$ cat config.mk
export PLATFORM = ihp-sg13g2
export DESIGN_NAME = dmem_arbiter
export DESIGN_NICKNAME = d
export VERILOG_FILES = /design/src/rtl/dmem_arbiter.sv
export SDC_FILE = /design/constraint.sdc
export NUM_CORES = 1
export LEC_CHECK = 0
export BUFFER_PORTS_ARGS = -buffer_cell sg13g2_buf_4
export CAP_MARGIN = 20
export CORE_AREA = 18 18 151 154
export CTS_BUF_LIST = sg13g2_buf_2 sg13g2_buf_4 sg13g2_buf_8
export CTS_CLUSTER_DIAMETER = 80
export DETAILED_ROUTE_END_ITERATION = 10
export DIE_AREA = 0 0 169 172
export PLACE_DENSITY = 0.75
export SLEW_MARGIN = 0
export SYNTH_ARGS = -nofsm -noshare
export SYNTH_HDL_FRONTEND = slang
export SYNTH_SLANG_ARGS = --single-unit
$ cat constraint.sdc
create_clock -name clk -period 1.3 [get_ports clk]
set_input_delay 0.195 -clock clk [delete_from_list [all_inputs] [get_ports clk]]
set_output_delay 0.195 -clock clk [all_outputs]
set_load 0.05 [all_outputs]
$ cat src/rtl/dmem_arbiter.sv
// dmem_arbiter: shares the single-port data memory between the CPU (port 0)
// and the loader/debug port (port 1). It uses round-robin req/gnt arbitration
// and allows one outstanding read with a fixed memory read latency.
//
//   state   | meaning
//   IDLE    | grants allowed; writes complete in the grant cycle
//   RD_WAIT | read outstanding; all requests held off until rvalid
module dmem_arbiter #(
  parameter int ADDR_W = 32,
  parameter int DATA_W = 64,
  parameter int RD_LAT = 1
) (
  input  logic              clk,
  input  logic              rst,
  input  logic              m0_req,
  input  logic              m0_we,
  input  logic [ADDR_W-1:0] m0_addr,
  input  logic [DATA_W-1:0] m0_wdata,
  output logic              m0_gnt,
  output logic              m0_rvalid,
  output logic [DATA_W-1:0] m0_rdata,
  input  logic              m1_req,
  input  logic              m1_we,
  input  logic [ADDR_W-1:0] m1_addr,
  input  logic [DATA_W-1:0] m1_wdata,
  output logic              m1_gnt,
  output logic              m1_rvalid,
  output logic [DATA_W-1:0] m1_rdata,
  output logic [ADDR_W-1:0] mem_addr,
  output logic [DATA_W-1:0] mem_wdata,
  output logic              mem_we,
  output logic              mem_re,
  input  logic [DATA_W-1:0] mem_rdata,
  output logic              busy
);

  localparam int CNT_W = $clog2(RD_LAT + 1);

  typedef enum logic {IDLE, RD_WAIT} state_t;

  state_t           state_q, state_d;
  logic             ptr_q, ptr_d;      // port that wins when both request
  logic             id_q, id_d;        // port owning the outstanding read
  logic [CNT_W-1:0] cnt_q, cnt_d;
  logic             win;
  logic             win_we;

  // State, pointer, read owner and latency counter registers
  always_ff @(posedge clk or posedge rst) begin
    if (rst) begin
      state_q <= IDLE;
      ptr_q   <= 1'b0;
      id_q    <= 1'b0;
      cnt_q   <= '0;
    end else begin
      state_q <= state_d;
      ptr_q   <= ptr_d;
      id_q    <= id_d;
      cnt_q   <= cnt_d;
    end
  end

  // Arbitration, next state and all outputs; forced to zero while rst is high
  always_comb begin
    state_d   = state_q;
    ptr_d     = ptr_q;
    id_d      = id_q;
    cnt_d     = cnt_q;
    win       = 1'b0;
    win_we    = 1'b0;
    m0_gnt    = 1'b0;
    m1_gnt    = 1'b0;
    m0_rvalid = 1'b0;
    m1_rvalid = 1'b0;
    m0_rdata  = '0;
    m1_rdata  = '0;
    mem_addr  = '0;
    mem_wdata = '0;
    mem_we    = 1'b0;
    mem_re    = 1'b0;
    busy      = 1'b0;

    case (state_q)
      IDLE: begin
        if (m0_req || m1_req) begin
          // A lone requester wins outright; the pointer only breaks ties
          win    = (m0_req && m1_req) ? ptr_q : m1_req;
          win_we = win ? m1_we : m0_we;
          ptr_d  = ~win;
          m0_gnt = ~win;
          m1_gnt = win;
          mem_addr  = win ? m1_addr : m0_addr;
          mem_wdata = win ? m1_wdata : m0_wdata;
          mem_we    = win_we;
          mem_re    = ~win_we;
          if (!win_we) begin
            state_d = RD_WAIT;
            id_d    = win;
            cnt_d   = CNT_W'(RD_LAT);
          end
        end
      end
      RD_WAIT: begin
        busy = 1'b1;
        if (cnt_q == CNT_W'(1)) begin
          state_d   = IDLE;
          cnt_d     = '0;
          m0_rvalid = ~id_q;
          m1_rvalid = id_q;
          m0_rdata  = id_q ? '0 : mem_rdata;
          m1_rdata  = id_q ? mem_rdata : '0;
        end else begin
          cnt_d = cnt_q - CNT_W'(1);
        end
      end
      default: state_d = IDLE;
    endcase

    if (rst) begin
      m0_gnt    = 1'b0;
      m1_gnt    = 1'b0;
      m0_rvalid = 1'b0;
      m1_rvalid = 1'b0;
      m0_rdata  = '0;
      m1_rdata  = '0;
      mem_addr  = '0;
      mem_wdata = '0;
      mem_we    = 1'b0;
      mem_re    = 1'b0;
      busy      = 1'b0;
    end
  end

endmodule

$ cat ihp-sg13g2_excerpts/config.mk
# Some lines of ihp-sg13g2/config.mk
# The design's config.mk overrides what is set with ?=.
export DONT_USE_CELLS += \
sg13g2_lgcp_1 \
sg13g2_sighold \
sg13g2_slgcp_1 \
sg13g2_dfrbp_2
export MIN_ROUTING_LAYER    ?= Metal2
export MAX_ROUTING_LAYER    ?= Metal5
$ cat ihp-sg13g2_excerpts/tech.lef
# Some lines of ihp-sg13g2/lef/sg13g2_tech.lef
LAYER Metal2
  TYPE ROUTING ;
  DIRECTION VERTICAL ;
  PITCH 0.48 ;
  WIDTH 0.20 ;
END Metal2
LAYER Metal3
  TYPE ROUTING ;
  DIRECTION HORIZONTAL ;
  PITCH 0.42 ;
  WIDTH 0.20 ;
END Metal3
LAYER Metal4
  TYPE ROUTING ;
  DIRECTION VERTICAL ;
  PITCH 0.48 ;
  WIDTH 0.20 ;
END Metal4
LAYER Metal5
  TYPE ROUTING ;
  DIRECTION HORIZONTAL ;
  PITCH 0.42 ;
  WIDTH 0.20 ;
END Metal5
# Some lines of ihp-sg13g2/lef/sg13g2_stdcell.lef
SITE CoreSite
  CLASS CORE ;
  SIZE 0.48 BY 3.78 ;
END CoreSite
$ cat ihp-sg13g2_excerpts/setRC.tcl
# Some lines of ihp-sg13g2/setRC.tcl
# Resistance in kohm and capacitance in pF, per um of wire. Final timing uses extracted values instead.
set_layer_rc -layer Metal2 -resistance 2.53519E-03 -capacitance 1.69121E-04
set_layer_rc -layer Metal3 -resistance 1.54329E-03 -capacitance 1.82832E-04
set_layer_rc -layer Metal4 -resistance 6.31424E-04 -capacitance 1.66454E-04
set_layer_rc -layer Metal5 -resistance 6.84051E-04 -capacitance 8.57431E-05
set_wire_rc -signal -resistance 2.07259E-03 -capacitance 1.73072E-04
set_wire_rc -clock -resistance 2.48603E-03 -capacitance 1.44812E-04
$ cat ihp-sg13g2_excerpts/cells.lib
/* Parts of the Liberty data used for synthesis and timing (excerpt, values as in the source). It
   holds, for a selection of cell families, the type with the most instances after synthesis (run
   1). It also covers part of the worst setup path after layout (run 1). Some of that path's arcs
   have their delay table, in full. The other tables are samples, cut to their first index points.
   Other cells, attributes and tables are omitted. */
/* ihp-sg13g2/lib/sg13g2_stdcell_typ_1p20V_25C.lib */
library (sg13g2_stdcell_typ_1p20V_25C) {
  delay_model : table_lookup;
  capacitive_load_unit (1,pf);
  leakage_power_unit : "1pW";
  time_unit : "1ns";
  voltage_unit : "1V";
  nom_temperature : 25;
  nom_voltage : 1.2;
  operating_conditions (sg13g2_stdcell_typ_1p20V_25C) {
    process : 1;
    temperature : 25;
    voltage : 1.2;
  }
  power_lut_template (POWER_7x7ds1) {
    variable_1 : input_transition_time;
    variable_2 : total_output_net_capacitance;
  }
  lu_table_template (TIMING_DELAY_7x7ds1) {
    variable_1 : input_net_transition;
    variable_2 : total_output_net_capacitance;
  }
  cell (sg13g2_a21oi_1) {
    area : 9.072;
    cell_leakage_power : 114.477;
    pin (Y) {
      direction : "output";
      function : "!((A1*A2)+B1)";
      timing () {
        related_pin : "A2";
        timing_sense : negative_unate;
        timing_type : combinational;
        cell_rise (TIMING_DELAY_7x7ds1) {
          index_1 ("0.0186, 0.0966, 0.174, 0.3294, 0.6408, 1.263, 2.5074");
          index_2 ("0.001, 0.0234, 0.039, 0.0648, 0.108, 0.18, 0.3");
          values ( \
            "0.0549455, 0.186451, 0.276798, 0.42621, 0.675843, 1.09195, 1.7847", \
            "0.0831245, 0.219637, 0.310125, 0.459486, 0.709508, 1.12567, 1.81979", \
            "0.100136, 0.247476, 0.338835, 0.488364, 0.738427, 1.15533, 1.84734", \
            "0.12236, 0.296557, 0.393826, 0.546295, 0.796906, 1.21322, 1.90683", \
            "0.149599, 0.375366, 0.487611, 0.654506, 0.914106, 1.33362, 2.02739", \
            "0.180584, 0.486707, 0.627909, 0.826543, 1.11728, 1.56075, 2.26428", \
            "0.221985, 0.635455, 0.826465, 1.08257, 1.43728, 1.94731, 2.70578" \
          );
        }
      }
    }
    pin (A1) {
      direction : "input";
      capacitance : 0.00301392;
    }
    pin (A2) {
      direction : "input";
      capacitance : 0.00304949;
    }
    pin (B1) {
      direction : "input";
      capacitance : 0.00287829;
    }
  }
  cell (sg13g2_and2_1) {
    area : 9.072;
    cell_leakage_power : 137.61;
    pin (X) {
      direction : "output";
      function : "(A*B)";
      internal_power () {
        related_pin : "B";
        rise_power (POWER_7x7ds1) {
          index_1 ("0.0186, 0.0966, 0.174");
          index_2 ("0.001, 0.0234, 0.039");
          values ( \
            "0.00794628, 0.00835555, 0.00835794", \
            "0.00769558, 0.00806195, 0.00815991", \
            "0.00764991, 0.00795531, 0.00799066" \
          );
        }
      }
    }
    pin (A) {
      direction : "input";
      capacitance : 0.00254256;
    }
    pin (B) {
      direction : "input";
      capacitance : 0.00253612;
    }
  }
  cell (sg13g2_buf_2) {
    area : 9.072;
    pin (X) {
      direction : "output";
      function : "A";
      timing () {
        related_pin : "A";
        timing_sense : positive_unate;
        timing_type : combinational;
        cell_rise (TIMING_DELAY_7x7ds1) {
          index_1 ("0.0186, 0.0966, 0.174, 0.3294, 0.6408, 1.263, 2.5074");
          index_2 ("0.001, 0.0468, 0.078, 0.1296, 0.216, 0.36, 0.6");
          values ( \
            "0.0560683, 0.126202, 0.169967, 0.241918, 0.362315, 0.562233, 0.895548", \
            "0.0935084, 0.164723, 0.20844, 0.280341, 0.400506, 0.601202, 0.934418", \
            "0.117733, 0.190429, 0.234213, 0.306203, 0.42641, 0.626761, 0.960431", \
            "0.152792, 0.229717, 0.272788, 0.344359, 0.46425, 0.664215, 0.997503", \
            "0.200937, 0.287749, 0.330368, 0.401223, 0.520785, 0.719891, 1.05289", \
            "0.26609, 0.368462, 0.411913, 0.48229, 0.601108, 0.800279, 1.13212", \
            "0.354724, 0.48041, 0.528316, 0.600564, 0.719995, 0.917843, 1.24889" \
          );
        }
      }
    }
    pin (A) {
      direction : "input";
      capacitance : 0.00261926;
    }
  }
  cell (sg13g2_nand3_1) {
    area : 9.072;
    cell_leakage_power : 87.1848;
    pin (Y) {
      direction : "output";
      function : "!(A*B*C)";
    }
    pin (A) {
      direction : "input";
      capacitance : 0.00287977;
    }
    pin (B) {
      direction : "input";
      capacitance : 0.00300949;
    }
    pin (C) {
      direction : "input";
      capacitance : 0.00297917;
    }
  }
  cell (sg13g2_nor2b_2) {
    area : 12.7008;
    pin (Y) {
      direction : "output";
      function : "!(A+!B_N)";
      timing () {
        related_pin : "A";
        timing_sense : negative_unate;
        timing_type : combinational;
        cell_rise (TIMING_DELAY_7x7ds1) {
          index_1 ("0.0186, 0.0966, 0.174, 0.3294, 0.6408, 1.263, 2.5074");
          index_2 ("0.001, 0.0468, 0.078, 0.1296, 0.216, 0.36, 0.6");
          values ( \
            "0.0307219, 0.166918, 0.257092, 0.405377, 0.653767, 1.06762, 1.75655", \
            "0.0513053, 0.202243, 0.292557, 0.441398, 0.690123, 1.10406, 1.79484", \
            "0.0617032, 0.235822, 0.327424, 0.476224, 0.724669, 1.13937, 1.82792", \
            "0.0761514, 0.293664, 0.394833, 0.548381, 0.797729, 1.21153, 1.90119", \
            "0.0947806, 0.380969, 0.505954, 0.681406, 0.944173, 1.36145, 2.05083", \
            "0.118572, 0.500238, 0.662401, 0.883606, 1.19224, 1.64553, 2.34493", \
            "0.148311, 0.654464, 0.874507, 1.16672, 1.56439, 2.11179, 2.89584" \
          );
        }
      }
    }
    pin (A) {
      direction : "input";
      capacitance : 0.00567165;
    }
    pin (B_N) {
      direction : "input";
      capacitance : 0.00268047;
    }
  }
  cell (sg13g2_o21ai_1) {
    area : 9.072;
    cell_leakage_power : 126.64;
    pin (Y) {
      direction : "output";
      function : "!((A1+A2)*B1)";
    }
    pin (A1) {
      direction : "input";
      capacitance : 0.00337155;
    }
    pin (A2) {
      direction : "input";
      capacitance : 0.0033406;
    }
    pin (B1) {
      direction : "input";
      capacitance : 0.00320963;
    }
  }
}
* Cells and area after synthesis (run 1), for the excerpt's cell types
Instances and area:
- and2_1 | number 129, area of all instances 1170.3 sq um
- a21oi_1 | number 101, area of all instances 916.3 sq um
- o21ai_1 | number 98, area of all instances 889.1 sq um
- nand3_1 | number 97, area of all instances 880.0 sq um
- buf_2 | number 21, area of all instances 190.5 sq um
- types not in the excerpt (15) | number 80, area of all instances 1137.6 sq um
- all cells | number 526, area of all instances 5183.7 sq um

* Slew, load and delay along the final worst setup path (run 1)
With extracted wires. A load is pins plus wire; the timer also models wire resistance, so a delay can differ from the table's value at that load.
Launch: path kind flip-flop to output port, clock arrival at the launching flip-flop 0.1581 ns
Arc by arc:
- dfrbpq_2 | pins CLK->Q, edges rise->fall, input wire delay 0.0000 ns, input slew 0.0284 ns, fanout 3, load 0.0177 pF, arc delay 0.1942 ns, output arrival 0.3523 ns
- nor2b_2 | pins A->Y, edges fall->rise, input wire delay 0.0004 ns, input slew 0.0400 ns, fanout 2, load 0.0103 pF, arc delay 0.0647 ns, output arrival 0.4174 ns
- buf_4 | pins A->X, edges rise->rise, input wire delay 0.0001 ns, input slew 0.0612 ns, fanout 7, load 0.0408 pF, arc delay 0.1261 ns, output arrival 0.5436 ns
- buf_2 | pins A->X, edges rise->rise, input wire delay 0.0007 ns, input slew 0.0565 ns, fanout 8, load 0.0516 pF, arc delay 0.1510 ns, output arrival 0.6952 ns
- o21ai_1 | pins A2->Y, edges rise->fall, input wire delay 0.0013 ns, input slew 0.1118 ns, fanout 1, load 0.0115 pF, arc delay 0.1164 ns, output arrival 0.8128 ns
- a21oi_1 | pins A2->Y, edges fall->rise, input wire delay 0.0002 ns, input slew 0.0842 ns, fanout 1, load 0.0132 pF, arc delay 0.1527 ns, output arrival 0.9657 ns
- buf_4 | pins A->X, edges rise->rise, input wire delay 0.0003 ns, input slew 0.1362 ns, fanout 1, load 0.0578 pF, arc delay 0.1745 ns, output arrival 1.1405 ns
At the end point: arrival time 1.1421 ns, data required time 1.1050 ns, slack -0.0371 ns

==> run_results.csv, run 1 <==
group,metric,value,unit
outcome,outcome,"finished with violations",
outcome,violations,"setup timing",
drt,drtIter0Drc,603,
power,combPwrFrac,0.933,
min_path,hp-start,"m1_we",
timing,layout_min_cycle_time,1.34,ns
synthesis,synthTopCellsByCount,"and2_1, a21oi_1, o21ai_1, nand3_1, buf_1",
grt,busiest_layer,"Metal2",
clock_network,cts.sink_count,4,
synthesis,syn_avg_cell_area,9.86,sq um
clock_network,cts-root-buf,"buf_4",
synthesis,syn_nets,788,
synthesis,synth_cell_types,20,
clock_network,numCtsBuffers,3,
timing,maxSlewViolCount,0,
grt,gr-usage-metal4,0.00884,
drt,antenna_left,0,
timing,skew,0.00179,ns
timing,fin_ws,-0.0371,ns
critical_path,crit_start,"ptr_q",
place,dpl.cell_count,1073,
drt,wirelength,43.0,mm
synthesis,ys.warnings.count,1,
critical_path,crit_top_cell,"buf_4",
clock_network,clk_latency,0.16,ns
grt,metal2_usage,0.408,
place,gp_congestion,0.687,
timing,finalSetupViolations,21,
critical_path,critPathKind,"register to primary output",
die,die_h,172,um
power,p_sw,0.00312,W
final_layout,layout.cells.non_filler,1090,
final_layout,area_growth,193,%
power,switching_share,0.511,
grt,grt_overflow,0,
critical_path,cp-end-kind,"primary output",
synthesis,synth_most_common_cell,"and2_1",
place,dpl.hpwl,32.5,mm
grt,grt_pass1_vias,5966,
drt,via_per_inst,6.15,
synthesis,synth-main-ff-cell,"dfrbpq_1",
clock_network,tritoncts,"done",
timing,drv_fanout,0,
grt,antenna_found_initial,0,
power,p_seq_frac,0.047,
critical_path,crit_fanout,8,
critical_path,required,1.11,ns
synthesis,synth-seq-area-share,0.0378,
drt,drc_errors,0,
power,power_frac_clock,0.020,
die,rows,35,
grt,grt_max_degree,9,
die,io_pins,493,
final_layout,final_nets,1354,
synthesis,synth.cell_area,0.00518,sq mm
timing,fin_crit_sh,1.03,
timing,finalHoldViolCount,0,
flow_run,drv_cap,0,
drt,vias,6706,
timing,fmax,0.748,GHz
drt,wl_per_cell,39.4,um
timing,relSlewSlack,0.928,
critical_path,critPathLaunchType,"register",
final_layout,n_antenna_cell,0,
synthesis,synth_top_area_cell,"and2_1",
timing,worst_slew_pin_slew,0.181,ns
critical_path,max_stage_delay,0.19,ns
synthesis,ys_top_cells_by_area,"and2_1, a21oi_1, o21ai_1",
grt,grt_pass1_wl,51.1,mm
final_layout,drive_above_1_share,0.612,
timing,rsz0062_at_grt,"yes",
critical_path,r2r-start,"ptr_q",
critical_path,cp_cell_sequence,"nor2b_2, buf_4, buf_2, o21ai_1, a21oi_1, buf_4",
drt,drt_pass1_iterations,5,
power,power_leakage,429,nW
critical_path,worstPathArrival,1.14,ns
die,dieArea,0.0291,sq mm
place,port_buffers,492,
die,fp.dieW,169,um
grt,grt_usage,0.165,
synthesis,yosysTopAreaCellShare,0.226,
power,power.density,403,mW/mm^2
critical_path,path_buf_inv,3,
power,ir_drop,10.1,mV
die,core,0.0175,sq mm
die,initial_core_util,0.296,
power,p_int,0.00299,W
synthesis,ys_ff_latch,4,
synthesis,syn_inst,526,
clock_network,hold_buffers,0,
critical_path,critical-path-slowest-cell,"dfrbpq_2",
critical_path,critPathTopFamily,"buffers and inverters",
grt,grtUsagemetal3,0.263,
place,preCtsSetupSlack,-0.0309,ns
min_path,hold_path_class,"primary input to register",
die,nWellTaps,0,
clock_network,clockBufferDepth,2,
clock_network,clk_pin_slew,0.03,ns
clock_network,htree_levels,1,
==> cell families after synthesis <==
family,count (synthesis),synth area share
flops,4,0.0378
compound gates,200,0.350
simple gates,247,0.431
buf+inv,74,0.178
mux,1,0.00350
==> path summary, 6_finish.rpt <==
check                      slack [ns]            to  cells past startpoint
max in group asynchronous        0.95       state_q                      2
min in group asynchronous        0.32         ptr_q                      2
max                             -0.04  mem_addr[27]                      6
min                              0.28          id_q                      4
min reg2reg                      0.33          id_q                      2
max reg2reg                      0.31         ptr_q                      7
==> per-stage QoR <==
step	utilization	hold WS (ns)	total power, W	TNS, ns	instance area (sq um)
floorplan	-	0.293	0.00292	0	5180
global placement	0.726	0.318	0.00466	-0.0553	12700
detailed placement	0.726	0.322	0.00472	-0.0603	12700
CTS	0.780	0.277	0.00519	-0.0608	13700
global route	0.865	0.290	0.00632	-8.21	15200
finish	0.865	0.277	0.00611	-0.239	15200
==> flip-flops by register name, indices dropped and copies added (netlist names) <==
signal	cells
id_q	1
ptr_q	1
cnt_q	1
state_q	1
==> per-layer routing <==
layer	vias to the layer above	wire, um
Metal3	477	18900
Metal1	2956	-
Metal4	4	3470
Metal2	3269	20600
Metal5	-	54
==> worst min-delay path, cell delays in order <==
cell     delay [ns]
buf_4          0.07
nor2_1         0.03
a21oi_1        0.07
a21oi_1        0.03
==> cell type report <==
cell class / instances / area [sq um]
Timing Repair Buffer: 631 / 10600
Multi-Input combinational cell: 448 / 4340
Fill cell: 548 / 2360
Sequential cell: 4 / 201
Clock buffer: 3 / 43.5
Inverter: 4 / 23.6
==> layout by cell type (no fill, tap or decap), drive strengths merged <==
cell type,netlist,final
mux2,1,1
or2,2,2
nand2b,1,1
nand3,97,97
dfrbpq,4,4
o21ai,98,98
nand3b,1,1
nor2b,6,6
a21oi,101,101
and2,129,129
nor2,8,8
inv,4,4
buf,70,634
a22oi,1,1
nand2,3,3
==> power groups by stage <==
stage | logic [W] | registers (W) | clock network, W
after floorplan | 0.00266 | 0.000264 | 0
after global placement | 0.00438 | 0.000278 | 0
after detailed placement | 0.00444 | 0.000280 | 0
after CTS | 0.00480 | 0.000279 | 0.000119
after global routing | 0.00590 | 0.000294 | 0.000126
final | 0.00570 | 0.000288 | 0.000121
==> what timing repair did <==
item / in CTS / in global routing
pin swaps: 32 / 82
resized for setup: 124 / 199
endpoints found under the hold margin: 0 / 0
endpoints found under the setup margin: 192 / 205
setup buffers: 8 / 6
Power figures use the tool's default switching activity.
==> run 2: changes to the inputs <==
- CORE_AREA: 18 18 151 154 -> 18 18 153 156
- DIE_AREA: 0 0 169 172 -> 0 0 171 174
- PLACE_DENSITY: 0.75 -> 0.76
- clock period: 1.3 -> 1.2 ns (I/O delays scaled with it)
==> run_results.csv, run 2 (synthesized netlist as in run 1, its figures left out) <==
group,metric,value,unit
outcome,outcome,"finished with violations",
outcome,violations,"setup timing",
critical_path,rr_worst_depth,6,
grt,grt_pass1_wl,61.7,mm
die,dieArea,0.0298,sq mm
clock_network,clockBufferDepth,2,
timing,skew,0.00515,ns
timing,relSlewSlack,0.909,
power,ir_drop,7.43,mV
drt,drt_pass1_iterations,5,
timing,fin_crit_sh,1.22,
place,dpl.hpwl,33.2,mm
timing,fmax,0.684,GHz
final_layout,layout.cells.non_filler,1107,
critical_path,crit_fanout,8,
power,switching_share,0.467,
timing,finalHoldViolCount,0,
flow_run,drv_cap,0,
drt,antenna_left,0,
final_layout,final_common_cell,"buf_8",
min_path,hold_path_class,"primary input to async pin",
timing,drv_fanout,0,
die,nWellTaps,0,
critical_path,timing.critical_path.to,"m1_rdata[15]",
die,die_h,174,um
clock_network,htree_levels,1,
final_layout,final_cell_mix,"buf_8, buf_4, o21ai_1",
drt,drtIter0Drc,878,
drt,vias,7575,
critical_path,worstPathArrival,1.28,ns
clock_network,hold_buffers,0,
power,power_leakage,442,nW
grt,grt_overflow,0,
final_layout,drive_above_1_share,0.694,
grt,grt_pass1_vias,6660,
timing,fin_ws,-0.262,ns
timing,maxSlewViolCount,0,
final_layout,n_antenna_cell,0,
clock_network,tritoncts,"done",
power,power.density,486,mW/mm^2
timing,finalSetupViolations,220,
grt,antenna_found_initial,0,
power,p_sw,0.00399,W
timing,layout_min_cycle_time,1.46,ns
critical_path,r2r-start,"ptr_q",
place,gp_congestion,0.649,
final_layout,area_growth,239,%
grt,grt_max_degree,9,
timing,worst_slew_pin_slew,0.228,ns
power,power.total,0.00855,W
clock_network,cts.sink_count,4,
drt,wl_per_cell,48.1,um
critical_path,crit_start,"state_q",
clock_network,cts-root-buf,"buf_4",
drt,wirelength,53.2,mm
die,io_pins,493,
power,power_frac_clock,0.016,
critical_path,required,1.02,ns
power,p_int,0.00456,W
clock_network,clk_pin_slew,0.03,ns
drt,drc_errors,0,
die,fp.dieW,171,um
power,p_seq_frac,0.037,
clock_network,clk_latency,0.16,ns
power,combPwrFrac,0.947,
critical_path,critPathKind,"register to primary output",
place,port_buffers,492,
die,rows,36,
die,core,0.0183,sq mm
clock_network,numCtsBuffers,3,
drt,via_per_inst,6.84,
place,dpl_cell_area,0.0129,sq mm
die,initial_core_util,0.283,
final_layout,final_area,0.0176,sq mm
critical_path,cp-end-kind,"primary output",
timing,rsz0062_at_grt,"yes",
critical_path,critPathLaunchType,"register",
grt,grt_usage,0.193,
place,dpl.cell_count,1085,
critical_path,r2r_setup_slack,0.12,ns
critical_path,r2r-end,"state_q",
final_layout,final_nets,1371,
run 2: cell count changes in the layout (fill, tap and decap cells not counted), sizes merged:
| cell | delta |
|---|---|
| buf | +17 |
run 2: cell type report:
cell class / count / area, sq um
Multi-Input combinational cell: 448 / 4710
Inverter: 4 / 23.6
Sequential cell: 4 / 201
Fill cell: 235 / 691
Timing Repair Buffer: 648 / 12600
Clock buffer: 3 / 43.5
run 2: stage by stage:
stage	hold slack, ns	util	setup WS (ns)	setup TNS, ns
3_3_place_gp	0.311	0.706	-0.0786	-1.16
5_1_grt	0.332	0.962	-0.304	-41.06
6_report	0.329	0.962	-0.262	-30.54
2_1_floorplan	0.293	-	0.0391	0
4_1_cts	0.273	0.887	-0.0636	-5.42
3_5_place_dp	0.326	0.707	-0.153	-3.16
run 2: power by group through the flow:
| stage | Clock, W | Sequential [W] | Combinational [W] |
|---|---|---|---|
| after floorplan | 0 | 0.000285 | 0.00288 |
| after global placement | 0 | 0.000290 | 0.00488 |
| after detailed placement | 0 | 0.000293 | 0.00497 |
| after CTS | 0.000127 | 0.000304 | 0.00662 |
| after global routing | 0.000145 | 0.000321 | 0.00830 |
| final | 0.000140 | 0.000317 | 0.00809 |
run 2: repair_timing:
| action | 4_1_cts | 5_1_grt |
|---|---|---|
| resized for setup | 397 | 161 |
| endpoints found under the setup margin | 216 | 230 |
| pin swaps | 171 | 97 |
| setup buffers | 10 | 10 |
run 2: worst max-delay path, stage by stage (launching register included):
cell and delay, ns:
dfrbpq_2 0.21, nand3b_1 0.22, nor2_2 0.22, buf_8 0.15, buf_8 0.08, and2_1 0.12, buf_8 0.11
run 2: how the worst min path moves through the flow:
stage                        to   from  depth (start not counted)
after floorplan            id_q   id_q                          2
after global placement     id_q   id_q                          2
after detailed placement   id_q   id_q                          2
after CTS                  id_q  m1_we                          4
after global routing       id_q    rst                          2
final                     ptr_q    rst                          2
run 2: per-layer routing:
metal	GRT usage	routed length [um]	up-vias
Metal2	0.469	22800	3704
Metal5	0.000722	177	-
Metal4	0.0309	7750	28
Metal1	-	-	3001
Metal3	0.292	22500	842
==> run 3: changes to the inputs <==
==> constraint.sdc (replaced) <==
create_clock -name clk -period 1.2 [get_ports clk]
set_input_delay 0.12 -clock clk [delete_from_list [all_inputs] [get_ports clk]]
set_output_delay 0.12 -clock clk [all_outputs]
set_load 0.05 [all_outputs]
==> run_results.csv, run 3 (synthesized netlist as in run 1, its figures left out) <==
group,metric,value,unit
place,preCtsSetupSlack,-0.0245,ns
die,io_pins,493,
power,power_leakage,460,nW
final_layout,final_common_cell,"buf_4",
final_layout,final_nets,1344,
power,power.total,0.00729,W
critical_path,crit_start,"ptr_q",
drt,maxUsedRoutingLayer,"Metal5",
final_layout,drive_above_1_share,0.642,
flow_run,drv_cap,0,
timing,rsz0062_at_grt,"yes",
final_layout,final_cell_mix,"buf_4, buf_8, and2_1",
die,fp.dieW,171,um
grt,grt_pass1_vias,6147,
die,rows,36,
drt,antenna_left,0,
timing,drv_fanout,0,
critical_path,required,1.08,ns
drt,wl_per_cell,41.2,um
drt,drtIter0Drc,653,
place,port_buffers,492,
grt,grt_max_degree,9,
critical_path,critPathKind,"register to primary output",
timing,skew,0.000641,ns
drt,drt_pass1_iterations,5,
critical_path,crit_fanout,7,
clock_network,cts.sink_count,4,
critical_path,r2r_setup_slack,0.20,ns
die,dieArea,0.0298,sq mm
timing,relSlewSlack,0.918,
clock_network,htree_levels,1,
critical_path,worstPathArrival,1.12,ns
critical_path,r2r-start,"ptr_q",
critical_path,timing.critical_path.to,"mem_wdata[37]",
die,nWellTaps,0,
timing,tns,-0.0919,ns
clock_network,numCtsBuffers,3,
final_layout,multi_input_area,0.00456,sq mm
grt,grt_usage,0.164,
clock_network,clockBufferDepth,2,
outcome,violations,"setup timing",
timing,fin_crit_sh,1.03,
min_path,min_delay_path_depth,4,
min_path,hold_path_class,"primary input to register",
timing,fin_ws,-0.0398,ns
die,die_h,174,um
critical_path,r2r-end,"state_q",
clock_network,tritoncts,"done",
drt,wirelength,44.5,mm
die,initial_core_util,0.283,
final_layout,regArea,201,sq um
drt,vias,6652,
drt,dr_wl_metal4,3.57,mm
timing,finalSetupViolations,5,
critical_path,critPathLaunchType,"register",
drt,drt-metal2-wl,20.8,mm
final_layout,area_growth,210,%
grt,grt_overflow,0,
final_layout,final_core_util,0.880,
drt,via_per_inst,6.16,
place,dpl.hpwl,32.3,mm
final_layout,n_antenna_cell,0,
clock_network,cts-root-buf,"buf_4",
clock_network,clk_pin_slew,0.03,ns
power,power.density,453,mW/mm^2
place,gp_congestion,0.657,
timing,maxSlewViolCount,0,
grt,grt_pass1_wl,53.3,mm
outcome,outcome,"finished with violations",
drt,drc_errors,0,
place,dpl_cell_area,0.0125,sq mm
timing,worst_slew_pin_slew,0.207,ns
clock_network,clk_latency,0.16,ns
final_layout,final_area,0.0161,sq mm
die,core,0.0183,sq mm
grt,antenna_found_initial,0,
timing,finalHoldViolCount,0,
drt,dr_wl_metal3,19.8,mm
critical_path,cp-end-kind,"primary output",
timing,layout_min_cycle_time,1.24,ns
timing,fmax,0.807,GHz
critical_path,rr_worst_depth,6,
power,ir_drop,10.7,mV
final_layout,nFillCells,496,
## run 3: cell count changes in the layout (fill, tap and decap cells not counted), sizes merged
cell  previous run  this run
buf            651       624
## run 3: power breakdown
group,internal (W),switching [W]
Clock,0.0000907,0.0000399
Sequential,0.000271,0.0000300
Combinational,0.00336,0.00350
Total,0.00372,0.00357
## run 3: per-layer routing
layer,track usage,vias up
Metal4,0.0116,20
Metal2,0.385,3244
Metal1,-,2952
Metal5,0,-
Metal3,0.272,436
## run 3: worst min-delay path by stage
stage	slack, ns	start	end
2_1_floorplan	0.27	m1_we	id_q
3_3_place_gp	0.31	id_q	id_q
3_5_place_dp	0.33	id_q	id_q
4_1_cts	0.20	m1_we	id_q
5_1_grt	0.22	m1_we	id_q
6_report	0.21	m1_we	id_q
## run 3: cell type report
type / count / share of cell area
Timing Repair Buffer: 621 / 0.700
Inverter: 4 / 0.00147
Multi-Input combinational cell: 448 / 0.284
Sequential cell: 4 / 0.0125
Clock buffer: 3 / 0.00271
## run 3: repair_timing
item | CTS | global route
hold buffers | 0 | 0
setup endpoints to repair | 190 | 220
gates resized for setup | 209 | 247
setup buffers | 6 | 5
pin swaps | 24 | 134
## run 3: critical path: stages, from the launching register on
cell,delay (ns)
dfrbpq_2,0.20
nand2b_2,0.11
buf_8,0.09
buf_16,0.08
buf_16,0.06
nand3_1,0.15
a21oi_2,0.14
buf_8,0.12
## run 3: per-stage QoR
stage | cells | hold WS [ns]
after global routing | 1080 | 0.217
after floorplan | 526 | 0.272
after global placement | 1066 | 0.310
after detailed placement | 1066 | 0.326
final | 1080 | 0.208
after CTS | 1075 | 0.205
